==> src/rtl/ll_rr_dequeue_pkg.sv <==
// Shared sizing for the round-robin dequeue block and its linked-list pointer manager.
package ll_rr_dequeue_pkg;

  localparam int DEF_NUM_ELEMS  = 4;
  localparam int DEF_NUM_LISTS  = 2;
  localparam int DEF_DATA_WIDTH = 8;
  localparam int DEF_PTR_WIDTH  = $clog2(DEF_NUM_ELEMS);
  localparam int DEF_SEL_WIDTH  = $clog2(DEF_NUM_LISTS);

  // Wraps an index that overshot by less than one full lap back into 0..n-1.
  function automatic int rr_wrap(input int idx, input int n);
    return (idx >= n) ? (idx - n) : idx;
  endfunction

endpackage

==> src/rtl/ll_rr_dequeue_rr_arbiter.sv <==
// Round-robin search: first requesting index after the last grant, wrapping modulo N.
module rr_arbiter
  import ll_rr_dequeue_pkg::*;
#(
  parameter int N     = DEF_NUM_LISTS,
  parameter int IDX_W = $clog2(N)
) (
  input  logic [N-1:0]     req_i,
  input  logic [IDX_W-1:0] last_i,
  output logic             gnt_valid_o,
  output logic [IDX_W-1:0] gnt_idx_o
);

  int idx_c;

  // Scan last+1 .. last+N so the previously granted list is considered last.
  always_comb begin
    idx_c       = 0;
    gnt_valid_o = 1'b0;
    gnt_idx_o   = '0;
    for (int i = 1; i <= N; i++) begin
      idx_c = rr_wrap(int'(last_i) + i, N);
      if (!gnt_valid_o && req_i[idx_c[IDX_W-1:0]]) begin
        gnt_valid_o = 1'b1;
        gnt_idx_o   = IDX_W'(idx_c);
      end
    end
  end

endmodule

==> src/rtl/ll_rr_dequeue.sv <==
// Shared-buffer egress stage: stores payloads at pointer-manager slots and
// drains the logical lists round-robin into a single output register.
module ll_rr_dequeue
  import ll_rr_dequeue_pkg::*;
#(
  parameter  int NUM_ELEMS  = DEF_NUM_ELEMS,
  parameter  int NUM_LISTS  = DEF_NUM_LISTS,
  parameter  int DATA_WIDTH = DEF_DATA_WIDTH,
  localparam int PTR_WIDTH  = $clog2(NUM_ELEMS),
  localparam int SEL_WIDTH  = $clog2(NUM_LISTS)
) (
  input  logic                  clk,
  input  logic                  rst_n,
  input  logic                  in_valid,
  output logic                  in_ready,
  input  logic [SEL_WIDTH-1:0]  in_sel,
  input  logic [DATA_WIDTH-1:0] in_data,
  output logic                  out_valid,
  input  logic                  out_ready,
  output logic [SEL_WIDTH-1:0]  out_sel,
  output logic [DATA_WIDTH-1:0] out_data,
  output logic                  ll_push,
  output logic                  ll_pop,
  output logic [SEL_WIDTH-1:0]  ll_push_sel,
  output logic [SEL_WIDTH-1:0]  ll_pop_sel,
  input  logic                  ll_full,
  input  logic [NUM_LISTS-1:0]  ll_empty,
  input  logic [PTR_WIDTH-1:0]  ll_free_ptr,
  input  logic [PTR_WIDTH-1:0]  ll_popped_head
);

  logic [DATA_WIDTH-1:0] data_mem_q [NUM_ELEMS];

  logic                  out_valid_q, out_valid_d;
  logic [SEL_WIDTH-1:0]  out_sel_q,   out_sel_d;
  logic [DATA_WIDTH-1:0] out_data_q,  out_data_d;
  logic [SEL_WIDTH-1:0]  rr_ptr_q,    rr_ptr_d;

  logic                  out_open;
  logic                  gnt_valid;
  logic [SEL_WIDTH-1:0]  gnt_idx;

  // Push is gated by reset through in_ready; a full buffer never pushes even if a pop frees a slot this cycle.
  assign in_ready    = rst_n & ~ll_full;
  assign ll_push     = in_valid & in_ready;
  assign ll_push_sel = in_sel;

  assign out_open    = ~out_valid_q | out_ready;
  assign ll_pop      = rst_n & out_open & gnt_valid;
  assign ll_pop_sel  = gnt_idx;

  assign out_valid   = out_valid_q;
  assign out_sel     = out_sel_q;
  assign out_data    = out_data_q;

  rr_arbiter #(
    .N     (NUM_LISTS),
    .IDX_W (SEL_WIDTH)
  ) u_rr_arbiter (
    .req_i       (~ll_empty),
    .last_i      (rr_ptr_q),
    .gnt_valid_o (gnt_valid),
    .gnt_idx_o   (gnt_idx)
  );

  // Payload store; not reset. The pop path reads the pre-edge contents, so a
  // same-cycle write to the head slot cannot corrupt the word being dequeued.
  always_ff @(posedge clk) begin
    if (ll_push) begin
      data_mem_q[ll_free_ptr] <= in_data;
    end
  end

  // Output stage next state: load on pop, empty out when open with nothing queued, hold when stalled.
  always_comb begin
    out_valid_d = out_valid_q;
    out_sel_d   = out_sel_q;
    out_data_d  = out_data_q;
    rr_ptr_d    = rr_ptr_q;
    if (out_open) begin
      out_valid_d = gnt_valid;
      if (gnt_valid) begin
        out_sel_d  = gnt_idx;
        out_data_d = data_mem_q[ll_popped_head];
        rr_ptr_d   = gnt_idx;
      end
    end
  end

  // Output and arbitration registers; rr_ptr resets to the last list so list 0 is served first.
  always_ff @(posedge clk or negedge rst_n) begin
    if (!rst_n) begin
      out_valid_q <= 1'b0;
      out_sel_q   <= '0;
      out_data_q  <= '0;
      rr_ptr_q    <= SEL_WIDTH'(NUM_LISTS - 1);
    end else begin
      out_valid_q <= out_valid_d;
      out_sel_q   <= out_sel_d;
      out_data_q  <= out_data_d;
      rr_ptr_q    <= rr_ptr_d;
    end
  end

endmodule

==> config.mk <==
export PLATFORM = ihp-sg13g2
export DESIGN_NAME = ll_rr_dequeue
export DESIGN_NICKNAME = d
export VERILOG_FILES = /design/src/rtl/ll_rr_dequeue_pkg.sv /design/src/rtl/ll_rr_dequeue_rr_arbiter.sv /design/src/rtl/ll_rr_dequeue.sv
export SDC_FILE = /design/constraint.sdc
export NUM_CORES = 1
export LEC_CHECK = 0
export BUFFER_PORTS_ARGS = -buffer_cell sg13g2_buf_4
export CORE_MARGIN = 24
export CORE_UTILIZATION = 55
export DETAILED_ROUTE_END_ITERATION = 6
export GPL_TIMING_DRIVEN = 0
export PLACE_DENSITY = 0.81
export SLEW_MARGIN = 15
export SYNTH_ARGS = -nofsm -noshare
export SYNTH_HDL_FRONTEND = slang
export SYNTH_SLANG_ARGS = --single-unit
==> constraint.sdc <==
create_clock -name clk -period 1.3 [get_ports clk]
set_input_delay 0.26 -clock clk [delete_from_list [all_inputs] [get_ports clk]]
set_output_delay 0.26 -clock clk [all_outputs]
set_load 0.01 [all_outputs]
==> results of run 1 <==
what timing repair did:
action,CTS,global route
hold endpoints to repair,0,0
setup buffers,8,2
pin swaps,4,0
endpoints found under the setup margin,23,1
gates resized for setup,4,1
critical path, stage by stage:
cell	delay (ns)
buf_4	0.07
buf_1	0.22
nand3b_1	0.15
buf_4	0.12
inv_1	0.04
buf_4	0.09
registers in the layout, summed over array words and instances, names as in the netlist:
name        cells
data_mem_q     32
out_data        8
out_sel         1
out_valid       1
rr_ptr_q        1
worst min-delay path by stage:
stage               slack (ns)          endpoint
CTS                       0.20         out_valid
global route              0.18         out_valid
global placement          0.30           out_sel
finish                    0.21         out_valid
detailed placement        0.31  data_mem_q[0][1]
floorplan                 0.29          rr_ptr_q
layout by cell type, fill, tap and decap left out, drive strengths merged, types with 2 or more instances in the layout:
| cell | instances |
|---|---|
| tiehi | 32 |
| mux2 | 40 |
| a21o | 2 |
| buf | 57 |
| nor2 | 4 |
| mux4 | 8 |
| inv | 9 |
| nand3b | 2 |
| nor3 | 6 |
| dfrbpq | 43 |
cells by family (layout without fill, tap and decap cells):
kind of cell | Yosys count | count (layout) | share of synthesized area
other cells | 1 | 32 | 0.00213
buf+inv | 9 | 66 | 0.0203
simple gates | 14 | 14 | 0.0458
flops | 43 | 43 | 0.619
mux | 48 | 48 | 0.303
compound gates | 3 | 3 | 0.0101
layer usage:
metal | vias to the layer above | track usage | wire length, um
Metal5 | - | 0 | 0
Metal4 | 0 | 0 | 16
Metal3 | 4 | 0.0858 | 2610
Metal2 | 503 | 0.137 | 3230
Metal1 | 613 | - | -
power by group through the flow:
| stage | clock network [mW] | registers [mW] | logic (mW) |
|---|---|---|---|
| 2_1_floorplan | 0 | 2.32 | 0.275 |
| 3_3_place_gp | 0 | 2.33 | 0.485 |
| 3_5_place_dp | 0 | 2.34 | 0.503 |
| 4_1_cts | 0.563 | 2.32 | 0.518 |
| 5_1_grt | 0.619 | 2.35 | 0.558 |
| 6_report | 0.550 | 2.32 | 0.508 |
final cells by class:
cell class | count | area, um^2 | share of cell area
Buffer | 4 | 38.1 | 0.00867
Clock buffer | 9 | 131 | 0.0297
Clock inverter | 5 | 27.2 | 0.00619
Inverter | 4 | 21.8 | 0.00495
Multi-Input combinational cell | 65 | 1230 | 0.279
Sequential cell | 43 | 2110 | 0.479
Tie cell | 32 | 232 | 0.0528
Timing Repair Buffer | 44 | 613 | 0.139
metrics by stage:
stage	instances	power [mW]	util	cell area [um^2]	setup TNS, ns
global placement	180	2.81	0.690	4080	-0.977
finish	206	3.37	0.743	4400	0
global route	206	3.52	0.743	4400	0
CTS	205	3.40	0.742	4390	0
floorplan	149	2.59	-	3630	0
detailed placement	183	2.84	0.693	4100	-7.62
==> impl_results.md, run 1 <==
* Crit Path Class: primary input to primary output
* Critical Path End Type: primary output
* Status: completed
* Clock power share at 0.163
* Placer Congestion at 0.538
* Vias after detailed routing at 1,120
* Final Hold Slack at 0.206 ns
* Count of standard-cell rows at 20
* Drt drc at 0
* # setup viols final at 0
* Maximum Capacitance Violations at 0
* Die area at 0.0160 mm^2
* Die Ht at approximately 130 um
* Top-count cell post-synth: dfrbpq_1
* Initial antenna violation count at 0
* Max-slew headroom at 0.889
* CTS tree: done
* Netlist cell types at 16
* Slew Viols, Final at 0
* Worst hold path class: primary input to flip-flop
* Final worst slack at 0.0787 ns
* Clk sink count at 43
* I/O pin count at 35
* Clk pin slew, worst setup/hold paths at ~0.040 ns
* Reg2reg path depth at 4
* Sw Pwr at 0.559 mW
* First-pass GRT wire length at between 9000 and 10,000 um
* Worst slack, placed at -0.257 ns
* Actual slew at the worst max-slew pin at about 0.28 ns
* Register area share after synthesis at 0.619
* Area grow syn2layout at 29.2%
* Detailed placement HPWL at about 4400 um
* Synthesized area per cell at 28.8 um^2
* Clock root buffer: buf_4
* Tap cells at 0
* Total wire length at 5850 um
* Reg2reg start: out_valid
* Sw frac at 0.166
* Min-delay src: ll_empty[1]
* Core area at roughly 0.0059 mm^2
* Routed WL per cell at between 20 and 30 um
* Cells after Synth at 118
* Nets at about 220
* H-tree Lvls at 3
* Share of layout cells above drive strength 1 at 0.272
* Pre-antenna DRT Iters at 3
* Reg power frac at 0.687
* RR Endpoint: out_data[5]
* Tcrit/Tclk final at 0.939
* Synth Flop Type: dfrbpq_1
* ANT cells at 0
* Antenna-violating nets left at 0
* RSZ-0062 raised after global routing: no
* Max Clock Skew at 0.00378 ns
* Most instantiated cells after synthesis: 43 x dfrbpq_1, 40 x mux2_1, 8 x mux4_1
* Gr usage total at 0.0541
* CTS Hold Bufs at 0
* Peak Freq at 0.819 GHz
* Pins over their fanout limit at 0
* Die W at between 100 and 150 um
* Combinational Power Share at 0.151
* R2R Setup Slk at 0.44 ns
* Max VDD drop at 5800 uV
* Pleak at 131 nW
* Worst EP required at 1.04 ns
* Mapped Area at 0.00340 mm^2
* Total of warnings raised by yosys at 1
* Crit path DAT at 0.96 ns
* Initial Util at 0.575
* Yosys top cell area share at 0.619
* Critical path startpoint category: primary input
* Clock Latency Late Sink at between 0.2 and 0.25 ns
* Hold path depth at 2
* Vias in the first global route at 1,315
* Cell taking the most area after synthesis: dfrbpq_1
* Hold Violations, Final at 0
* Clk buf depth at 2
* Setup crit start: rst_n
* Buffers on Ports at 31
* Worst-path maximum fanout at 8
* Internal Pwr Total at 2.82 mW
* Flop and latch count out of synthesis at 43
* Grt total ovfl at 0
* CTS buffer count at 9
* Crit path time final at 1.22 ns
* Iteration-0 DRC Markers at 35
* Largest net degree at the start of global routing at 9
* Layout fillers at ~220
* Pwr/cell area at 768 mW/mm^2
* Via-to-Cell Ratio at 5.44
* Synth area leaders: dfrbpq_1 62%, mux2_1 21%, mux4_1 9.0%
* CP endpoint: ll_push
Power figures use the tool's default switching activity.
==> run 2, diff against run 1 <==
- BUFFER_PORTS_ARGS: -buffer_cell sg13g2_buf_4 -> -buffer_cell sg13g2_buf_2
- CORE_ASPECT_RATIO: not set -> 0.7
==> run 2 against run 1 <==
Compared with the run above: final area fell by 4.4%; power fell by 1.6%; cell count fell by 1.5%; sequential share of layout area rose by 2.2 points; sequential cell count did not move; sequential power barely moved; combinational power fell by 11%; die area rose by 0.75%; highest routed layer unchanged.
==> impl_results.md, run 2 (same netlist as run 1, synthesis figures left out) <==
* Area grow syn2layout at 23.5%
* Die Ht at 114 um
* Pwr/cell area at 790 mW/mm^2
* Most frequent cells in the layout: 43 x dfrbpq_1, 40 x mux2_1, 33 x buf_2
* Setup TNS at 0 ns
* I/O pin count at 35
* Die area at ~0.016 mm^2
* CP endpoint: data_mem_q[0][5]
* Status: completed
* Final worst slack at 0.0391 ns
* Worst path max stage delay at roughly 0.35 ns
* # setup viols final at 0
* Total wire length at ~5700 um
* Maximum Capacitance Violations at 0
* Combinational Power Share at 0.137
* Internal Pwr Total at 2.76 mW
* Grt total ovfl at 0
* Max VDD drop at just under 6000 uV
* CTS buffer count at 9
* Initial Util at 0.601
* Routed WL per cell at between 20 and 30 um
* Core area at 0.00566 mm^2
* Nets at between 200 and 250
* Max Clock Skew at 0.00609 ns
* Layout fillers at 231
* Share of layout cells above drive strength 1 at 0.256
* Reg power frac at 0.696
* H-tree Lvls at 3
* Placed inst area at a little under 0.004 mm^2
* Final instance area at 0.00420 mm^2
* Pleak at roughly 120 nW
* Largest net degree at the start of global routing at 9
* Clock Latency Late Sink at 0.23 ns
* Critical Path End Type: flip-flop
* CTS tree: done
* Max reg flops at 32
* Worst slack, placed at -0.209 ns
* Pins over their fanout limit at 0
* Buffers on Ports at 31
* RR Endpoint: out_data[2]
* Most common cell after layout, fill and taps aside: dfrbpq_1
* Max stage delay cell, worst path: nor3_2
* Actual slew at the worst max-slew pin at 0.430 ns
* Reg2reg path depth at 5
* Slew Viols, Final at 0
* Clk pin slew, worst setup/hold paths at 0.04 ns
* Initial antenna violation count at 0
* Crit path DAT at 1.37 ns
* CP cell instances: buf_2 > buf_1 > nand3b_1 > buf_4 > nor3_2 > mux2_1
* Vias in the first global route at 1,265
* Crit path time final at 1.26 ns
* Final Hold Slack at between 0.2 and 0.25 ns
* Reg2reg start: out_valid
* Placed insts at 183
* Count of standard-cell rows at 16
* Fin cells at a little over 200
* Crit Path Class: primary input to flip-flop
* Worst EP required at 1.41 ns
* CTS Hold Bufs at 0
* Pre-antenna DRT Iters at 4
* Sw frac at 0.168
* Clk buf depth at 2
* Antenna-violating nets left at 0
* Worst hold path class: primary input to flip-flop
* Hold Violations, Final at 0
* Iteration-0 DRC Markers at 51
* Clk sink count at 43
* Vias after detailed routing at 1,134
* Placer Congestion at 0.575
* R2R Setup Slk at 0.45 ns
* Most flop-heavy register: data_mem_q
* Die W at around 140 um
* Drt drc at 0
* Worst-path maximum fanout at 8
* Tcrit/Tclk final at 0.970
* Clock root buffer: buf_4
* Detailed placement HPWL at 4310 um
* ANT cells at 0
* First-pass GRT wire length at 8580 um
* Max-slew headroom at 0.828
* Peak Freq at 0.793 GHz
* Critical path startpoint category: primary input
* Gr usage total at 0.0504
* Sw Pwr at 0.558 mW
* Setup crit start: rst_n
* Clock power share at 0.167
* Via-to-Cell Ratio at 5.59
* Tap cells at 0
## run 2: how the worst min path moves through the flow
stage           startpoint         to  slack, ns  depth (start not counted)
6_report       ll_empty[0]  out_valid       0.21                          2
5_1_grt        ll_empty[0]  out_valid       0.21                          2
4_1_cts        ll_empty[0]  out_valid       0.20                          2
3_5_place_dp       out_sel    out_sel       0.30                          1
2_1_floorplan     rr_ptr_q   rr_ptr_q       0.29                          2
3_3_place_gp       out_sel    out_sel       0.30                          1
## run 2: final cells by class
type | count | area, um^2 | area share
tie | 32 | 232 | 0.0553
multi-input combinational | 65 | 1220 | 0.291
clock inverter | 5 | 27.2 | 0.00648
timing repair buffer | 40 | 412 | 0.0980
sequential | 43 | 2110 | 0.501
clock buffer | 9 | 131 | 0.0311
inverter | 4 | 21.8 | 0.00518
buffer | 5 | 47.2 | 0.0112
## run 2: stage by stage
step / total power, mW / utilization
after floorplan: 2.59 / -
after global placement: 2.75 / 0.691
after detailed placement: 2.78 / 0.695
after CTS: 3.33 / 0.723
after global routing: 3.46 / 0.742
final: 3.32 / 0.742
## run 2: routing by layer
metal	up-vias	track usage	wire, um
Metal1	610	-	-
Metal2	522	0.123	3150
Metal3	2	0.0833	2530
Metal4	0	0	3
Metal5	-	0	0
## run 2: repair_timing
action / 4_1_cts / 5_1_grt
setup buffers: 0 / 6
pin swaps: 0 / 3
gates resized for setup: 2 / 2
endpoints found under the setup margin: 1 / 20
endpoints found under the hold margin: 0 / 0
## run 2: worst max-delay path, delay by kind of cell
kind	cells	cell delay, ns
AND/OR/NAND/NOR	2	0.48
buffers and inverters	3	0.38
multiplexers	1	0.25
## run 2: power groups by stage
stage	Combinational, mW	Sequential (mW)	Clock, mW
after floorplan	0.275	2.32	0
after global placement	0.432	2.32	0
after detailed placement	0.447	2.33	0
after CTS	0.451	2.31	0.569
after global routing	0.496	2.34	0.626
final	0.454	2.31	0.556
